--- config.mk ---
export PLATFORM = ihp-sg13g2
export DESIGN_NAME = uart_tx
export DESIGN_NICKNAME = d
export VERILOG_FILES = /design/src/rtl/uart_pkg.sv /design/src/rtl/uart_baud_gen.sv /design/src/rtl/uart_tx.sv
export SDC_FILE = /design/constraint.sdc
export NUM_CORES = 1
export LEC_CHECK = 0
export BUFFER_PORTS_ARGS = -buffer_cell sg13g2_buf_2
export CAP_MARGIN = 20
export CORE_MARGIN = 20
export CORE_UTILIZATION = 55
export DETAILED_ROUTE_END_ITERATION = 12
export PLACE_DENSITY = 0.81
export RECOVER_POWER = 100
export SLEW_MARGIN = 15
export SYNTH_ARGS = -nofsm -noshare
export SYNTH_HDL_FRONTEND = slang
export SYNTH_SLANG_ARGS = --single-unit
--- constraint.sdc ---
create_clock -name clk_in -period 1.4 [get_ports clk_in]
set_input_delay 0.14 -clock clk_in [delete_from_list [all_inputs] [get_ports clk_in]]
set_output_delay 0.14 -clock clk_in [all_outputs]
set_load 0.01 [all_outputs]
--- src/rtl/uart_pkg.sv ---
// rtl/uart_pkg.sv - shared UART types, constants and baud divisor helper.
package uart_pkg;

  localparam int   UART_DATA_W     = 8;
  localparam logic UART_IDLE_LEVEL = 1'b1;

  typedef enum logic [2:0] {
    S_IDLE,
    S_START,
    S_DATA,
    S_PARITY,
    S_STOP
  } uart_state_e;

  function automatic int calc_bps_cnt(input int clk_freq, input int baud);
    return clk_freq / baud;
  endfunction

endpackage

--- src/rtl/uart_baud_gen.sv ---
// rtl/uart_baud_gen.sv - free-running bit-period divider with synchronous clear.
module uart_baud_gen #(
  parameter int BPS_CNT = 1250
) (
  input  logic clk_i,
  input  logic rst_n_i,
  input  logic clr_i,
  output logic bit_end_o,
  output logic bit_pre_end_o
);

  localparam int CNT_W = (BPS_CNT > 1) ? $clog2(BPS_CNT) : 1;
  localparam logic [CNT_W-1:0] CNT_LAST = CNT_W'(BPS_CNT - 1);
  localparam logic [CNT_W-1:0] CNT_PRE  = CNT_W'(BPS_CNT - 2);

  logic [CNT_W-1:0] cnt_q;
  logic [CNT_W-1:0] cnt_d;

  always_comb begin
    cnt_d = cnt_q;
    if (clr_i) begin
      cnt_d = '0;
    end else if (cnt_q == CNT_LAST) begin
      cnt_d = '0;
    end else begin
      cnt_d = cnt_q + CNT_W'(1);
    end
  end

  always_ff @(posedge clk_i or negedge rst_n_i) begin
    if (!rst_n_i) begin
      cnt_q <= '0;
    end else begin
      cnt_q <= cnt_d;
    end
  end

  // Pre-end lets the owner register a pulse that lands on the last clock of a bit.
  assign bit_end_o     = (cnt_q == CNT_LAST);
  assign bit_pre_end_o = (cnt_q == CNT_PRE);

endmodule

--- src/rtl/uart_tx.sv ---
// rtl/uart_tx.sv - UART transmitter: valid/ready byte in, framed serial line out.
module uart_tx
  import uart_pkg::*;
#(
  parameter int CLK_FREQ   = 12_000_000,
  parameter int BAUD       = 9600,
  parameter int PARITY_EN  = 0,
  parameter int PARITY_ODD = 0,
  parameter int STOP_BITS  = 1
) (
  input  logic                   clk_in,
  input  logic                   rst_n_in,
  input  logic [UART_DATA_W-1:0] tx_data_in,
  input  logic                   tx_data_valid,
  output logic                   tx_ready,
  output logic                   tx_busy,
  output logic                   tx_done,
  output logic                   rs232_tx
);

  localparam int   BPS_CNT   = calc_bps_cnt(CLK_FREQ, BAUD);
  localparam logic PAR_ODD   = (PARITY_ODD != 0);
  localparam logic LAST_STOP = (STOP_BITS == 2);

  if (BPS_CNT < 2) begin : g_bps_check
    $error("uart_tx: CLK_FREQ/BAUD must be at least 2");
  end
  if (STOP_BITS != 1 && STOP_BITS != 2) begin : g_stop_check
    $error("uart_tx: STOP_BITS must be 1 or 2");
  end

  uart_state_e            state_q, state_d;
  logic [UART_DATA_W-1:0] shift_q, shift_d;
  logic [2:0]             bit_idx_q, bit_idx_d;
  logic                   stop_idx_q, stop_idx_d;
  logic                   parity_q, parity_d;
  logic                   tx_q, tx_d;
  logic                   ready_q, ready_d;
  logic                   busy_q, busy_d;
  logic                   done_q, done_d;

  logic accept;
  logic bit_end;
  logic bit_pre_end;

  assign accept = tx_data_valid && ready_q;

  uart_baud_gen #(
    .BPS_CNT(BPS_CNT)
  ) u_baud_gen (
    .clk_i        (clk_in),
    .rst_n_i      (rst_n_in),
    .clr_i        (accept),
    .bit_end_o    (bit_end),
    .bit_pre_end_o(bit_pre_end)
  );

  always_comb begin
    state_d    = state_q;
    shift_d    = shift_q;
    bit_idx_d  = bit_idx_q;
    stop_idx_d = stop_idx_q;
    parity_d   = parity_q;

    unique case (state_q)
      S_IDLE: begin
        if (accept) begin
          state_d    = S_START;
          shift_d    = tx_data_in;
          parity_d   = (^tx_data_in) ^ PAR_ODD;
          bit_idx_d  = '0;
          stop_idx_d = 1'b0;
        end
      end
      S_START: begin
        if (bit_end) begin
          state_d = S_DATA;
        end
      end
      S_DATA: begin
        if (bit_end) begin
          bit_idx_d = bit_idx_q + 3'd1;
          if (bit_idx_q == 3'd7) begin
            state_d = (PARITY_EN != 0) ? S_PARITY : S_STOP;
          end else begin
            shift_d = shift_q >> 1;
          end
        end
      end
      S_PARITY: begin
        if (bit_end) begin
          state_d = S_STOP;
        end
      end
      S_STOP: begin
        if (bit_end) begin
          if (stop_idx_q == LAST_STOP) begin
            state_d = S_IDLE;
          end else begin
            stop_idx_d = 1'b1;
          end
        end
      end
      default: begin
        state_d = S_IDLE;
      end
    endcase
  end

  // Line level follows the state being entered so rs232_tx changes on the bit boundary itself.
  always_comb begin
    tx_d = UART_IDLE_LEVEL;
    unique case (state_d)
      S_IDLE:   tx_d = UART_IDLE_LEVEL;
      S_START:  tx_d = ~UART_IDLE_LEVEL;
      S_DATA:   tx_d = shift_d[0];
      S_PARITY: tx_d = parity_d;
      S_STOP:   tx_d = UART_IDLE_LEVEL;
      default:  tx_d = UART_IDLE_LEVEL;
    endcase
    ready_d = (state_d == S_IDLE);
    busy_d  = (state_d != S_IDLE);
    done_d  = (state_q == S_STOP) && (stop_idx_q == LAST_STOP) && bit_pre_end;
  end

  always_ff @(posedge clk_in or negedge rst_n_in) begin
    if (!rst_n_in) begin
      state_q    <= S_IDLE;
      shift_q    <= '0;
      bit_idx_q  <= '0;
      stop_idx_q <= 1'b0;
      parity_q   <= 1'b0;
      tx_q       <= UART_IDLE_LEVEL;
      ready_q    <= 1'b1;
      busy_q     <= 1'b0;
      done_q     <= 1'b0;
    end else begin
      state_q    <= state_d;
      shift_q    <= shift_d;
      bit_idx_q  <= bit_idx_d;
      stop_idx_q <= stop_idx_d;
      parity_q   <= parity_d;
      tx_q       <= tx_d;
      ready_q    <= ready_d;
      busy_q     <= busy_d;
      done_q     <= done_d;
    end
  end

  assign rs232_tx = tx_q;
  assign tx_ready = ready_q;
  assign tx_busy  = busy_q;
  assign tx_done  = done_q;

endmodule

==> flow_summary.html, run 1 <==
<table>
<tr><th>Metric</th><th>Value</th></tr>
<tr><th colspan="2">Synthesis</th></tr>
<tr><td>Post-synth top area share</td><td>52.2%</td></tr>
<tr><td>Synthesized instance count</td><td>164</td></tr>
<tr><td>Cells taking the most area after synthesis</td><td>dfrbpq_1 52%, xnor2_1 6.7%, o21ai_1 5.5%</td></tr>
<tr><td>Flip-flop and latch count after synthesis</td><td>30</td></tr>
<tr><td>Yosys top cell by area</td><td>dfrbpq_1</td></tr>
<tr><td>Cell area after synthesis</td><td>0.00282 mm²</td></tr>
<tr><td>Syn nets</td><td>175</td></tr>
<tr><td>Mean post-synth cell area</td><td>17.2 µm²</td></tr>
<tr><td>Number of warnings reported in the yosys synthesis log</td><td>1</td></tr>
<tr><td>Sequential area share after synthesis</td><td>52.2%</td></tr>
<tr><td>Number of unique standard cell types used by synthesis</td><td>30</td></tr>
<tr><td>Main synth FF type</td><td>dfrbpq_1</td></tr>
<tr><th colspan="2">Floorplan</th></tr>
<tr><td>Die area</td><td>0.0124 mm²</td></tr>
<tr><td>Chip Width</td><td>112 µm</td></tr>
<tr><td>Number of top-level design ports</td><td>15</td></tr>
<tr><td>Height of the chip</td><td>112 µm</td></tr>
<tr><td>Core Rows</td><td>18</td></tr>
<tr><td>Well-Tap Cells</td><td>0</td></tr>
<tr><td>Initial Utilization</td><td>58.3%</td></tr>
<tr><td>Core footprint</td><td>0.00483 mm²</td></tr>
<tr><th colspan="2">Power</th></tr>
<tr><td>Switching power</td><td>0.359 mW</td></tr>
<tr><td>Pwr Total</td><td>1.97 mW</td></tr>
<tr><td>Internal Pwr Total</td><td>1.61 mW</td></tr>
<tr><td>Worst IR drop on VDD</td><td>5.89 mV</td></tr>
<tr><td>Fraction of power consumed by sequential logic</td><td>68.4%</td></tr>
<tr><td>Power per cell area</td><td>637 mW/mm²</td></tr>
<tr><td>Combinational share of power</td><td>10.0%</td></tr>
<tr><td>Share of power burned in the clock network</td><td>21.6%</td></tr>
<tr><td>Leakage Power</td><td>128 nW</td></tr>
<tr><td>Switching power share of the total</td><td>18.2%</td></tr>
<tr><th colspan="2">Placed design</th></tr>
<tr><td>Post-DP HPWL</td><td>3.47 mm</td></tr>
<tr><td>Number of buffer cells added on primary ports</td><td>14</td></tr>
<tr><td>Placer congestion estimate</td><td>0.510</td></tr>
<tr><td>DP Cell Count</td><td>182</td></tr>
<tr><th colspan="2">Timing</th></tr>
<tr><td>Clk_skew</td><td>0.00249 ns</td></tr>
<tr><td>Least-Margin Pin Slew</td><td>0.299 ns</td></tr>
<tr><td>Max-slew headroom at the worst pin</td><td>88.1%</td></tr>
<tr><td>Setup TNS after final layout</td><td>0 ns</td></tr>
<tr><td>Final critical path time including I/O delays and setup</td><td>1.27 ns</td></tr>
<tr><td>Max-slew violation count</td><td>0</td></tr>
<tr><td>Maximum achievable frequency</td><td>785 MHz</td></tr>
<tr><td>Final period util</td><td>91.0%</td></tr>
<tr><td>Hold violation count in the final report</td><td>0</td></tr>
<tr><td>Setup repair after global routing missed its margin</td><td>false</td></tr>
<tr><td>Setup violation total in the final timing report</td><td>0</td></tr>
<tr><td>Max-fanout violation count</td><td>0</td></tr>
<tr><th colspan="2">Worst hold path</th></tr>
<tr><td>Min-Delay Path Class</td><td>input port to flip-flop</td></tr>
<tr><td>Instance count along the most critical hold path</td><td>3</td></tr>
<tr><th colspan="2">Setup path</th></tr>
<tr><td>Number of logic stages on the critical path including buffering</td><td>6</td></tr>
<tr><td>Number of cell instances on the worst register-to-register path</td><td>6</td></tr>
<tr><td>Cells traversed along the worst timing path</td><td>nand3b_1, nor4_2, a21oi_1, a21oi_2, buf_8, o21ai_1</td></tr>
<tr><td>Crit-path leading delay family</td><td>simple AND/OR/NAND/NOR gates</td></tr>
<tr><td>Worst setup SP type</td><td>flip-flop</td></tr>
<tr><td>Setup CP Type</td><td>flip-flop to flip-flop</td></tr>
<tr><td>Required time at the endpoint of the critical path</td><td>1.49 ns</td></tr>
<tr><td>Largest stage delay, worst path</td><td>0.24 ns</td></tr>
<tr><td>Buffering stage count on the worst path with inverters included</td><td>1</td></tr>
<tr><td>Crit end category</td><td>flip-flop</td></tr>
<tr><td>Cell with the largest stage delay on the worst path</td><td>nor4_2</td></tr>
<tr><td>Crit path arrival time</td><td>1.36 ns</td></tr>
<tr><td>Crit-path max FO</td><td>7</td></tr>
<tr><th colspan="2">Cells and area</th></tr>
<tr><td>Antenna Cells</td><td>0</td></tr>
<tr><td>Area growth, synth to finish</td><td>9.79%</td></tr>
<tr><td>Fraction of final layout cells with drive strength greater than 1</td><td>13.4%</td></tr>
<tr><td>Fillcell total</td><td>224</td></tr>
<tr><td>Layout Nets</td><td>205</td></tr>
<tr><td>Final standard cell count with taps included and fillers excluded</td><td>194</td></tr>
<tr><th colspan="2">Route</th></tr>
<tr><td>Number of detailed-routing iterations run before antenna repair</td><td>4</td></tr>
<tr><td>Routed length per instance</td><td>23.5 µm</td></tr>
<tr><td>Number of nets still failing antenna checks after routing</td><td>0</td></tr>
<tr><td>Final Routed Wirelength</td><td>4.56 mm</td></tr>
<tr><td>Initial drt markers</td><td>100</td></tr>
<tr><td>DRC violation count after routing</td><td>0</td></tr>
<tr><td>Average vias per placed instance</td><td>6.57</td></tr>
<tr><td>Vias after detailed routing</td><td>1,275</td></tr>
<tr><th colspan="2">Global routing</th></tr>
<tr><td>Wire length of the first global-routing pass</td><td>7.40 mm</td></tr>
<tr><td>Pin count of the biggest net entering global routing</td><td>9</td></tr>
<tr><td>Global-route usage over all layers</td><td>5.38%</td></tr>
<tr><td>Number of antenna violations at the first check in global routing</td><td>0</td></tr>
<tr><td>Global-route congestion overflow total</td><td>0</td></tr>
<tr><td>Via count of the first global-routing pass</td><td>1,277</td></tr>
<tr><th colspan="2">Clocking</th></tr>
<tr><td># H-tree levels</td><td>3</td></tr>
<tr><td>Number of hold-repair buffers added at the cts stage</td><td>0</td></tr>
<tr><td>Clock network latency to the later pin of the worst-skew pair</td><td>0.21 ns</td></tr>
<tr><td>CTS Root Cell</td><td>buf_4</td></tr>
<tr><td>Clock tree from TritonCTS</td><td>done</td></tr>
<tr><td>Longest Clk Path Bufs</td><td>2</td></tr>
<tr><td>TritonCTS sink count</td><td>30</td></tr>
<tr><td>Worst-path clk slew</td><td>0.04 ns</td></tr>
<tr><td>Cts bufs inserted</td><td>9</td></tr>
<tr><td>CTS-repair resized insts</td><td>0</td></tr>
<tr><th colspan="2">Run status</th></tr>
<tr><td>Status</td><td>finished, final reports clean</td></tr>
<tr><th colspan="2">Flow run</th></tr>
<tr><td>Maxcap violations</td><td>0</td></tr>
</table>
-- state kept, by name, summed over array words and instances, names as in the netlist --
name	count
tx_ready	1
state_q	3
shift_q	8
tx_busy	1
parity_q	1
bit_idx_q	3
rs232_tx	1
tx_done	1
u_baud_gen.cnt_q	11
-- synth_stat cells (3+ instances only) --
library cell / number
nor4_2: 3
nand3b_1: 3
nand3_1: 5
inv_1: 14
nor2b_1: 3
nor3_1: 3
nand2b_1: 3
xor2_1: 4
a22oi_1: 6
nand2_1: 18
nor2_1: 15
xnor2_1: 13
dfrbpq_1: 30
o21ai_1: 17
a21oi_1: 7
-- placed cells by master (no fill, tap or decap), drive strengths merged --
cell,instances
a21oi,8
a221oi,2
a22oi,6
or4,1
and3,2
nand3b,3
nor4,5
xor2,4
or2,2
nand3,5
and4,3
xnor2,13
inv,16
nor2,15
o21ai,17
buf,32
nand2b,3
nand4,1
dfrbpq,30
nor3,3
or3,1
nand2,18
nor2b,4
-- logic make-up after synthesis --
kind of cell / after synthesis / synth area share, %
and+or+nand+nor: 66 / 22.6
AOI/OAI and AO/OA: 33 / 11.6
xor gates and xnor gates: 17 / 8.76
DFF: 30 / 52.2
buffers and inverters: 18 / 4.90
-- worst register-to-register path, stage by stage, from the launching register on --
cell and delay [ns]:
dfrbpq_1 0.21, nand3b_1 0.22, nor4_2 0.24, a21oi_1 0.20
a21oi_2 0.11, buf_8 0.10, o21ai_1 0.07
-- power groups by stage --
| stage | registers, mW | logic [mW] | clock network, mW |
|---|---|---|---|
| after floorplan | 1.34 | 0.150 | 0 |
| after global placement | 1.35 | 0.188 | 0 |
| after detailed placement | 1.36 | 0.196 | 0 |
| after CTS | 1.35 | 0.198 | 0.432 |
| after global routing | 1.36 | 0.220 | 0.463 |
| final | 1.35 | 0.197 | 0.425 |
-- worst paths after layout --
path	end	from	slack (ns)
min in group asynchronous	shift_q[5]$_DFFE_PN0P_	rst_n_in	0.21
worst min register to register	shift_q[1]$_DFFE_PN0P_	shift_q[1]$_DFFE_PN0P_	0.31
worst min-delay path	shift_q[7]$_DFFE_PN0P_	tx_data_in[7]	0.10
max in group asynchronous	u_baud_gen.cnt_q[1]$_DFF_PN0_	rst_n_in	0.88
worst max-delay path	shift_q[2]$_DFFE_PN0P_	u_baud_gen.cnt_q[8]$_DFF_PN0_	0.13
worst max register to register	shift_q[2]$_DFFE_PN0P_	u_baud_gen.cnt_q[8]$_DFF_PN0_	0.13
-- metal layers --
layer   track usage [%]  vias to the layer above  wire [µm]
Metal1                -                      646          -
Metal2             13.1                      588       2230
Metal3             8.93                       41       2120
Metal4                0                        0        214
Metal5                0                        -          0
-- stage by stage --
step                      hold slack [ns]  instance area [µm²]  utilization (%)  setup slack [ns]
final                               0.101                 3090             64.0             0.126
after global placement              0.289                 2940             60.8             0.208
after detailed placement            0.294                 2940             60.8             0.135
after CTS                          0.0900                 3080             63.7             0.126
after global routing               0.0918                 3090             64.0            0.0356
after floorplan                     0.236                 2820                -             0.303
-- area by class of cell --
cell class | instances | area (µm²) | share of cell area (%)
Sequential cell | 30 | 1470 | 47.5
Multi-Input combinational cell | 116 | 1200 | 39.0
Timing Repair Buffer | 23 | 200 | 6.46
Clock buffer | 9 | 131 | 4.23
Inverter | 14 | 76.2 | 2.46
Clock inverter | 2 | 10.9 | 0.352
-- repair_timing --
action / CTS / global route
setup buffers: 0 / 1
endpoints found under the hold margin: 0 / 0
setup endpoints to repair: 0 / 1
Note: power is estimated with default switching activity, not from simulation.
==> run 2, diff against run 1 <==
--- a/config.mk
+++ b/config.mk
@@ -7,11 +7,11 @@
 export LEC_CHECK = 0
 export BUFFER_PORTS_ARGS = -buffer_cell sg13g2_buf_2
 export CAP_MARGIN = 20
+export CORE_ASPECT_RATIO = 1.25
 export CORE_MARGIN = 20
 export CORE_UTILIZATION = 55
 export DETAILED_ROUTE_END_ITERATION = 12
 export PLACE_DENSITY = 0.81
-export RECOVER_POWER = 100
 export SLEW_MARGIN = 15
 export SYNTH_ARGS = -nofsm -noshare
 export SYNTH_HDL_FRONTEND = slang
==> run 2 against run 1 <==
Against the previous run: combinational power increased by 3%; first-iteration DRC count decreased by 8.0%; sequential power about the same; maximum frequency decreased by 3.0%; final cell count decreased by 1.0%; via count decreased by 1.7%; clock-buffer cell count unchanged; sequential cell count unchanged.
==> flow_summary.html, run 2 (same netlist as run 1, synthesis figures left out) <==
<table>
<tr><th>Metric</th><th>Value</th></tr>
<tr><th colspan="2">Route</th></tr>
<tr><td>Vias after detailed routing</td><td>1,253 (-1.7%)</td></tr>
<tr><td>Final Routed Wirelength</td><td>4.56 mm (-0.15%)</td></tr>
<tr><td>Routed length per instance</td><td>23.7 µm (+0.89%)</td></tr>
<tr><td>DRC violation count after routing</td><td>0 (unchanged)</td></tr>
<tr><td>Average vias per placed instance</td><td>6.53 (-0.70%)</td></tr>
<tr><td>Initial drt markers</td><td>92 (-8.0%)</td></tr>
<tr><td>Number of nets still failing antenna checks after routing</td><td>0 (unchanged)</td></tr>
<tr><td>Number of detailed-routing iterations run before antenna repair</td><td>4 (unchanged)</td></tr>
<tr><th colspan="2">Global routing</th></tr>
<tr><td>Global-route congestion overflow total</td><td>0 (unchanged)</td></tr>
<tr><td>Wire length of the first global-routing pass</td><td>7.68 mm (+3.7%)</td></tr>
<tr><td>Via count of the first global-routing pass</td><td>1,283 (+0.47%)</td></tr>
<tr><td>Pin count of the biggest net entering global routing</td><td>9 (unchanged)</td></tr>
<tr><td>Number of antenna violations at the first check in global routing</td><td>0 (unchanged)</td></tr>
<tr><td>Global-route usage over all layers</td><td>5.70% (+0.32 points)</td></tr>
<tr><th colspan="2">Power</th></tr>
<tr><td>Fraction of power consumed by sequential logic</td><td>68.0% (-0.4 points)</td></tr>
<tr><td>Combinational share of power</td><td>10.3% (+0.3 points)</td></tr>
<tr><td>Internal Pwr Total</td><td>1.61 mW (about the same)</td></tr>
<tr><td>Power per cell area</td><td>645 mW/mm² (+1.2%)</td></tr>
<tr><td>Share of power burned in the clock network</td><td>21.7% (about the same)</td></tr>
<tr><td>Pwr Total</td><td>1.98 mW (+0.60%)</td></tr>
<tr><td>Switching power share of the total</td><td>18.7% (+0.49 points)</td></tr>
<tr><td>Switching power</td><td>0.371 mW (+3.3%)</td></tr>
<tr><td>Worst IR drop on VDD</td><td>5.19 mV (-12%)</td></tr>
<tr><td>Leakage Power</td><td>126 nW (-1.3%)</td></tr>
<tr><th colspan="2">Placed design</th></tr>
<tr><td>Number of buffer cells added on primary ports</td><td>14 (unchanged)</td></tr>
<tr><td>Instance area after placement</td><td>0.00293 mm² (-0.25%)</td></tr>
<tr><td>DP Cell Count</td><td>181 (-0.55%)</td></tr>
<tr><td>Placer congestion estimate</td><td>0.493 (-3.5%)</td></tr>
<tr><td>Post-DP HPWL</td><td>3.53 mm (+1.8%)</td></tr>
<tr><td>Worst setup slack after placement</td><td>0.117 ns (-0.0176 ns)</td></tr>
<tr><th colspan="2">Setup path</th></tr>
<tr><td>Crit-path max FO</td><td>7 (unchanged)</td></tr>
<tr><td>Required time at the endpoint of the critical path</td><td>1.47 ns (-0.02 ns)</td></tr>
<tr><td>Crit Reg-Reg Startpoint</td><td>u_baud_gen.cnt_q[8]$_DFF_PN0_</td></tr>
<tr><td>Setup CP Type</td><td>flip-flop to flip-flop</td></tr>
<tr><td>Launching instance or port of the critical path</td><td>u_baud_gen.cnt_q[8]$_DFF_PN0_</td></tr>
<tr><td>Worst setup SP type</td><td>flip-flop</td></tr>
<tr><td>Crit end category</td><td>flip-flop</td></tr>
<tr><td>Crit path arrival time</td><td>1.39 ns (+0.03 ns)</td></tr>
<tr><th colspan="2">Cells and area</th></tr>
<tr><td>Fraction of final layout cells with drive strength greater than 1</td><td>16.1% (+2.7 points)</td></tr>
<tr><td>Largest register by flop count</td><td>u_baud_gen.cnt_q</td></tr>
<tr><td>Top flop regs</td><td>u_baud_gen.cnt_q: 11 flops, shift_q: 8 flops</td></tr>
<tr><td>Final standard cell count with taps included and fillers excluded</td><td>192 (-1.0%)</td></tr>
<tr><td>Area growth, synth to finish</td><td>9.15%</td></tr>
<tr><td>Post-Route Utilization</td><td>63.7% (-0.28 points)</td></tr>
<tr><td>Max reg flops</td><td>11 (unchanged)</td></tr>
<tr><td>Layout Nets</td><td>203 (-0.98%)</td></tr>
<tr><td>Area of all placed cells without fillers</td><td>0.00307 mm² (-0.59%)</td></tr>
<tr><td>Commonest non-fill, non-tap cells in the layout</td><td>30 x dfrbpq_1, 18 x nand2_1, 17 x o21ai_1, 16 x inv_1, 15 x nor2_1</td></tr>
<tr><td>Antenna Cells</td><td>0 (unchanged)</td></tr>
<tr><td>Most common cell after layout, fill and taps aside</td><td>dfrbpq_1</td></tr>
<tr><th colspan="2">Timing</th></tr>
<tr><td>Setup violation total in the final timing report</td><td>0 (unchanged)</td></tr>
<tr><td>Final period util</td><td>93.8% (+2.9 points)</td></tr>
<tr><td>Max-fanout violation count</td><td>0 (unchanged)</td></tr>
<tr><td>Worst hold slack across all endpoints</td><td>0.0976 ns (-0.00295 ns)</td></tr>
<tr><td>Setup repair after global routing missed its margin</td><td>false</td></tr>
<tr><td>Worst setup slack after layout</td><td>0.0862 ns (-0.0400 ns)</td></tr>
<tr><td>Final critical path time including I/O delays and setup</td><td>1.31 ns (+0.0400 ns)</td></tr>
<tr><td>Clk_skew</td><td>0.00335 ns (+0.000859 ns)</td></tr>
<tr><td>Maximum achievable frequency</td><td>761 MHz (-3.0%)</td></tr>
<tr><td>Setup TNS after final layout</td><td>0 ns (unchanged)</td></tr>
<tr><td>Least-Margin Pin Slew</td><td>0.250 ns (-0.0494 ns)</td></tr>
<tr><td>Max-slew violation count</td><td>0 (unchanged)</td></tr>
<tr><td>Max-slew headroom at the worst pin</td><td>90.0% (+2.0 points)</td></tr>
<tr><td>Hold violation count in the final report</td><td>0 (unchanged)</td></tr>
<tr><th colspan="2">Floorplan</th></tr>
<tr><td>Initial Utilization</td><td>58.3% (+0.088 points)</td></tr>
<tr><td>Number of top-level design ports</td><td>15 (unchanged)</td></tr>
<tr><td>Height of the chip</td><td>120 µm (+7.6%)</td></tr>
<tr><td>Core Rows</td><td>20 (+2)</td></tr>
<tr><td>Well-Tap Cells</td><td>0 (unchanged)</td></tr>
<tr><td>Die area</td><td>0.0125 mm² (+0.29%)</td></tr>
<tr><td>Chip Width</td><td>104 µm (-6.8%)</td></tr>
<tr><td>Core footprint</td><td>0.00483 mm² (-0.15%)</td></tr>
<tr><th colspan="2">Clocking</th></tr>
<tr><td>Clock network latency to the later pin of the worst-skew pair</td><td>0.22 ns (about the same)</td></tr>
<tr><td>Number of post-CTS setup repair buffers</td><td>0 (unchanged)</td></tr>
<tr><td>CTS-repair resized insts</td><td>0 (unchanged)</td></tr>
<tr><td>Clock tree from TritonCTS</td><td>done</td></tr>
<tr><td>Worst-path clk slew</td><td>0.04 ns (about the same)</td></tr>
<tr><td>Longest Clk Path Bufs</td><td>2 (unchanged)</td></tr>
<tr><td># H-tree levels</td><td>3 (unchanged)</td></tr>
<tr><td>Cts bufs inserted</td><td>9 (unchanged)</td></tr>
<tr><td>Number of hold-repair buffers added at the cts stage</td><td>0 (unchanged)</td></tr>
<tr><td>CTS Root Cell</td><td>buf_4</td></tr>
<tr><td>TritonCTS sink count</td><td>30 (unchanged)</td></tr>
<tr><th colspan="2">Flow run</th></tr>
<tr><td>Maxcap violations</td><td>0 (unchanged)</td></tr>
<tr><th colspan="2">Worst hold path</th></tr>
<tr><td>Startpoint of the worst hold path</td><td>tx_data_in[7]</td></tr>
<tr><td>Min-Delay Path Class</td><td>input port to flip-flop</td></tr>
<tr><th colspan="2">Run status</th></tr>
<tr><td>Status</td><td>finished, final reports clean</td></tr>
</table>
## run 2: worst max-delay path, stage by stage, from the launching register on
cell and delay, ns:
dfrbpq_1 0.21, nand3b_1 0.23, or4_1 0.35, o21ai_1 0.14
o21ai_1 0.11, a221oi_1 0.14
## run 2: power groups by stage
stage	clock (mW)	sequential, mW	combinational (mW)
after floorplan	0	1.34	0.150
after global placement	0	1.35	0.187
after detailed placement	0	1.36	0.199
after CTS	0.443	1.35	0.203
after global routing	0.484	1.36	0.227
final	0.431	1.35	0.203
## run 2: area by class of cell
class,count,area (µm²)
fillers,235,1750
flip-flops and latches,30,1470
multi-input cells,116,1210
repair buffers,21,178
clock buffers,9,131
inverters,14,76.2
clock inverters,2,10.9
## run 2: metal layers
layer	up-vias	wire, µm	global-route usage, %
Metal4	0	138	0
Metal1	644	-	-
Metal3	29	1890	8.22
Metal2	580	2520	15.6
Metal5	-	0	0
## run 2: worst paths after layout
check	to	slack [ns]	cells after the start
worst max-delay path	rs232_tx$_DFF_PN1_	0.09	5
worst min-delay path	shift_q[7]$_DFFE_PN0P_	0.1	3
worst max register to register	rs232_tx$_DFF_PN1_	0.09	5
worst min register to register	state_q[1]$_DFF_PN0_	0.29	1
max in group asynchronous	u_baud_gen.cnt_q[9]$_DFF_PN0_	0.83	3
min in group asynchronous	bit_idx_q[0]$_DFFE_PN0P_	0.18	1
==> run 3, diff against run 2 <==
==> constraint.sdc (replaced) <==
create_clock -name clk_in -period 1.4 [get_ports clk_in]
set_input_delay 0.28 -clock clk_in [delete_from_list [all_inputs] [get_ports clk_in]]
set_output_delay 0.28 -clock clk_in [all_outputs]
set_load 0.01 [all_outputs]
==> run 3 against run 2 <==
Against the previous run: clock-buffer cell count did not move; non-clock buffer count increased by 1; worst hold slack gained 0.14 ns; maximum frequency grew 2.3%; die area unchanged; clock skew is 0.0019 ns higher; global-route usage is 0.49 points lower; register-to-register slack better by 0.03 ns; critical path depth unchanged; setup slack better by 0.030 ns; clock power hardly changed; sequential power barely moved; largest power group unchanged.
==> flow_summary.html, run 3 (same netlist as run 1, synthesis figures left out) <==
<table>
<tr><th>Metric</th><th>Value</th></tr>
<tr><th colspan="2">Cells and area</th></tr>
<tr><td>Commonest non-fill, non-tap cells in the layout</td><td>30 x dfrbpq_1, 18 x nand2_1, 17 x o21ai_1, 16 x inv_1</td></tr>
<tr><td>Max reg flops</td><td>11 (unchanged)</td></tr>
<tr><td>Post-Route Utilization</td><td>63.9% (+0.19 points)</td></tr>
<tr><td>Layout Nets</td><td>204 (+0.49%)</td></tr>
<tr><td>Top flop regs</td><td>u_baud_gen.cnt_q: 11 flops, shift_q: 8 flops</td></tr>
<tr><td>Most common cell after layout, fill and taps aside</td><td>dfrbpq_1</td></tr>
<tr><td>Fraction of final layout cells with drive strength greater than 1</td><td>16.6% (+0.43 points)</td></tr>
<tr><td>Largest register by flop count</td><td>u_baud_gen.cnt_q</td></tr>
<tr><td>Antenna Cells</td><td>0 (unchanged)</td></tr>
<tr><td>Area growth, synth to finish</td><td>9.47%</td></tr>
<tr><th colspan="2">Global routing</th></tr>
<tr><td>Global-route usage over all layers</td><td>5.21% (-0.49 points)</td></tr>
<tr><td>Global-route congestion overflow total</td><td>0 (unchanged)</td></tr>
<tr><td>Pin count of the biggest net entering global routing</td><td>9 (unchanged)</td></tr>
<tr><td>Via count of the first global-routing pass</td><td>1,148 (-11%)</td></tr>
<tr><td>Wire length of the first global-routing pass</td><td>7.04 mm (-8.3%)</td></tr>
<tr><td>Number of antenna violations at the first check in global routing</td><td>0 (unchanged)</td></tr>
<tr><th colspan="2">Setup path</th></tr>
<tr><td>Required time at the endpoint of the critical path</td><td>1.49 ns (+0.02 ns)</td></tr>
<tr><td>Largest stage delay, worst path</td><td>0.24 ns (-0.11 ns)</td></tr>
<tr><td>Setup CP Type</td><td>flip-flop to flip-flop</td></tr>
<tr><td>Buffering stage count on the worst path with inverters included</td><td>0 (unchanged)</td></tr>
<tr><td>Cells traversed along the worst timing path</td><td>nand3b_1, nor4_2, a21oi_1, a21oi_2, o21ai_1</td></tr>
<tr><td>Number of cell instances on the worst register-to-register path</td><td>5 (unchanged)</td></tr>
<tr><td>Reg2reg end</td><td>shift_q[4]$_DFFE_PN0P_</td></tr>
<tr><td>Crit end category</td><td>flip-flop</td></tr>
<tr><td>Crit Reg-Reg Startpoint</td><td>u_baud_gen.cnt_q[8]$_DFF_PN0_</td></tr>
<tr><td>Worst setup SP type</td><td>flip-flop</td></tr>
<tr><td>Number of logic stages on the critical path including buffering</td><td>5 (unchanged)</td></tr>
<tr><td>Crit-path leading delay family</td><td>compound AO/OA/AOI/OAI gates</td></tr>
<tr><td>Setup slack of the most critical reg-to-reg path</td><td>0.12 ns (+0.03 ns)</td></tr>
<tr><td>Crit-path max FO</td><td>7 (unchanged)</td></tr>
<tr><td>Cell with the largest stage delay on the worst path</td><td>nor4_2</td></tr>
<tr><td>Crit path arrival time</td><td>1.37 ns (-0.02 ns)</td></tr>
<tr><th colspan="2">Route</th></tr>
<tr><td>Number of nets still failing antenna checks after routing</td><td>0 (unchanged)</td></tr>
<tr><td>Routed length per instance</td><td>22.7 µm (-4.4%)</td></tr>
<tr><td>Average vias per placed instance</td><td>6.22 (-4.6%)</td></tr>
<tr><td>Final Routed Wirelength</td><td>4.38 mm (-3.9%)</td></tr>
<tr><td>Initial drt markers</td><td>92 (unchanged)</td></tr>
<tr><td>Vias after detailed routing</td><td>1,201 (-4.2%)</td></tr>
<tr><td>DRC violation count after routing</td><td>0 (unchanged)</td></tr>
<tr><td>Number of detailed-routing iterations run before antenna repair</td><td>4 (unchanged)</td></tr>
<tr><th colspan="2">Timing</th></tr>
<tr><td>Worst setup slack after layout</td><td>0.116 ns (+0.0297 ns)</td></tr>
<tr><td>Final period util</td><td>91.7% (-2.1 points)</td></tr>
<tr><td>Max-slew violation count</td><td>0 (unchanged)</td></tr>
<tr><td>Maximum achievable frequency</td><td>779 MHz (+2.3%)</td></tr>
<tr><td>Final critical path time including I/O delays and setup</td><td>1.28 ns (-0.0297 ns)</td></tr>
<tr><td>Setup violation total in the final timing report</td><td>0 (unchanged)</td></tr>
<tr><td>Least-Margin Pin Slew</td><td>0.246 ns (-0.00403 ns)</td></tr>
<tr><td>Max-slew headroom at the worst pin</td><td>90.2% (+0.16 points)</td></tr>
<tr><td>Clk_skew</td><td>0.00528 ns (+0.00193 ns)</td></tr>
<tr><td>Hold violation count in the final report</td><td>0 (unchanged)</td></tr>
<tr><td>Setup repair after global routing missed its margin</td><td>false</td></tr>
<tr><td>Max-fanout violation count</td><td>0 (unchanged)</td></tr>
<tr><td>Setup TNS after final layout</td><td>0 ns (unchanged)</td></tr>
<tr><th colspan="2">Placed design</th></tr>
<tr><td>Number of buffer cells added on primary ports</td><td>14 (unchanged)</td></tr>
<tr><td>Placer congestion estimate</td><td>0.493 (unchanged)</td></tr>
<tr><td>Post-DP HPWL</td><td>3.40 mm (-3.8%)</td></tr>
<tr><td>Worst setup slack after placement</td><td>0.114 ns (-0.00385 ns)</td></tr>
<tr><th colspan="2">Floorplan</th></tr>
<tr><td>Initial Utilization</td><td>58.3% (unchanged)</td></tr>
<tr><td>Core Rows</td><td>20 (unchanged)</td></tr>
<tr><td>Height of the chip</td><td>120 µm (unchanged)</td></tr>
<tr><td>Well-Tap Cells</td><td>0 (unchanged)</td></tr>
<tr><td>Core footprint</td><td>0.00483 mm² (unchanged)</td></tr>
<tr><td>Chip Width</td><td>104 µm (unchanged)</td></tr>
<tr><td>Number of top-level design ports</td><td>15 (unchanged)</td></tr>
<tr><td>Die area</td><td>0.0125 mm² (unchanged)</td></tr>
<tr><th colspan="2">Power</th></tr>
<tr><td>Pwr Total</td><td>1.97 mW (-0.36%)</td></tr>
<tr><td>Leakage Power</td><td>125 nW (-0.79%)</td></tr>
<tr><td>Worst IR drop on VDD</td><td>4.35 mV (-16%)</td></tr>
<tr><td>Power per cell area</td><td>641 mW/mm² (-0.66%)</td></tr>
<tr><th colspan="2">Clocking</th></tr>
<tr><td>CTS Root Cell</td><td>buf_4</td></tr>
<tr><td>Number of hold-repair buffers added at the cts stage</td><td>0 (unchanged)</td></tr>
<tr><td>Cts bufs inserted</td><td>9 (unchanged)</td></tr>
<tr><td>Worst-path clk slew</td><td>0.04 ns (about the same)</td></tr>
<tr><td>Longest Clk Path Bufs</td><td>2 (unchanged)</td></tr>
<tr><td>TritonCTS sink count</td><td>30 (unchanged)</td></tr>
<tr><td>Number of post-CTS setup repair buffers</td><td>0 (unchanged)</td></tr>
<tr><td># H-tree levels</td><td>3 (unchanged)</td></tr>
<tr><td>Clock tree from TritonCTS</td><td>done</td></tr>
<tr><td>CTS-repair resized insts</td><td>0 (unchanged)</td></tr>
<tr><td>Clock network latency to the later pin of the worst-skew pair</td><td>0.21 ns (about the same)</td></tr>
<tr><th colspan="2">Flow run</th></tr>
<tr><td>Maxcap violations</td><td>0 (unchanged)</td></tr>
<tr><th colspan="2">Worst hold path</th></tr>
<tr><td>Startpoint of the worst hold path</td><td>tx_data_in[7]</td></tr>
<tr><td>Min-Delay Path Class</td><td>input port to flip-flop</td></tr>
<tr><td>Capture endpoint of the worst hold path</td><td>shift_q[7]$_DFFE_PN0P_</td></tr>
<tr><td>Instance count along the most critical hold path</td><td>3 (unchanged)</td></tr>
<tr><th colspan="2">Run status</th></tr>
<tr><td>Status</td><td>finished, final reports clean</td></tr>
</table>
-- run 3: cell types whose count changed in the layout (fill, tap and decap cells not counted) --
cell,change
buf_2,+1
-- run 3: worst max path at each step --
stage,start,to
3_3_place_gp,u_baud_gen.cnt_q[8]$_DFF_PN0_,rs232_tx$_DFF_PN1_
2_1_floorplan,u_baud_gen.cnt_q[8]$_DFF_PN0_,rs232_tx$_DFF_PN1_
5_1_grt,u_baud_gen.cnt_q[7]$_DFF_PN0_,shift_q[3]$_DFFE_PN0P_
4_1_cts,u_baud_gen.cnt_q[7]$_DFF_PN0_,shift_q[4]$_DFFE_PN0P_
6_report,u_baud_gen.cnt_q[8]$_DFF_PN0_,shift_q[4]$_DFFE_PN0P_
3_5_place_dp,u_baud_gen.cnt_q[7]$_DFF_PN0_,shift_q[4]$_DFFE_PN0P_
-- run 3: layout make-up --
class	count	area, µm²
sequential	30	1470
multi-input combinational	116	1210
clock inverter	2	10.9
timing repair buffer	22	187
clock buffer	9	131
inverter	14	76.2
fill	242	1740
-- run 3: where the power goes --
group	switching, mW	internal [mW]	total (mW)
Sequential	0.0691	1.28	1.35
Clock	0.193	0.239	0.431
Combinational	0.101	0.0959	0.197
Total	0.363	1.61	1.97
-- run 3: metrics by stage --
stage | instance area [µm²] | cells | hold slack (ns)
floorplan | 2820 | 164 | 0.261
global placement | 2940 | 182 | 0.279
detailed placement | 2940 | 182 | 0.279
CTS | 3080 | 193 | 0.228
global route | 3080 | 193 | 0.225
finish | 3080 | 193 | 0.234
-- run 3: per-layer routing --
metal / vias up / track usage, % / routed length, µm
Metal3: 13 / 7.55 / 1880
Metal1: 643 / - / -
Metal5: - / 0 / 0
Metal2: 545 / 14.2 / 2420
Metal4: 0 / 0 / 86
-- run 3: worst register-to-register path, delay by kind of cell (launching register included) --
| family | cells | stage delay, ns |
|---|---|---|
| compound gates | 3 | 0.50 |
| simple gates | 2 | 0.45 |
| flops | 1 | 0.20 |
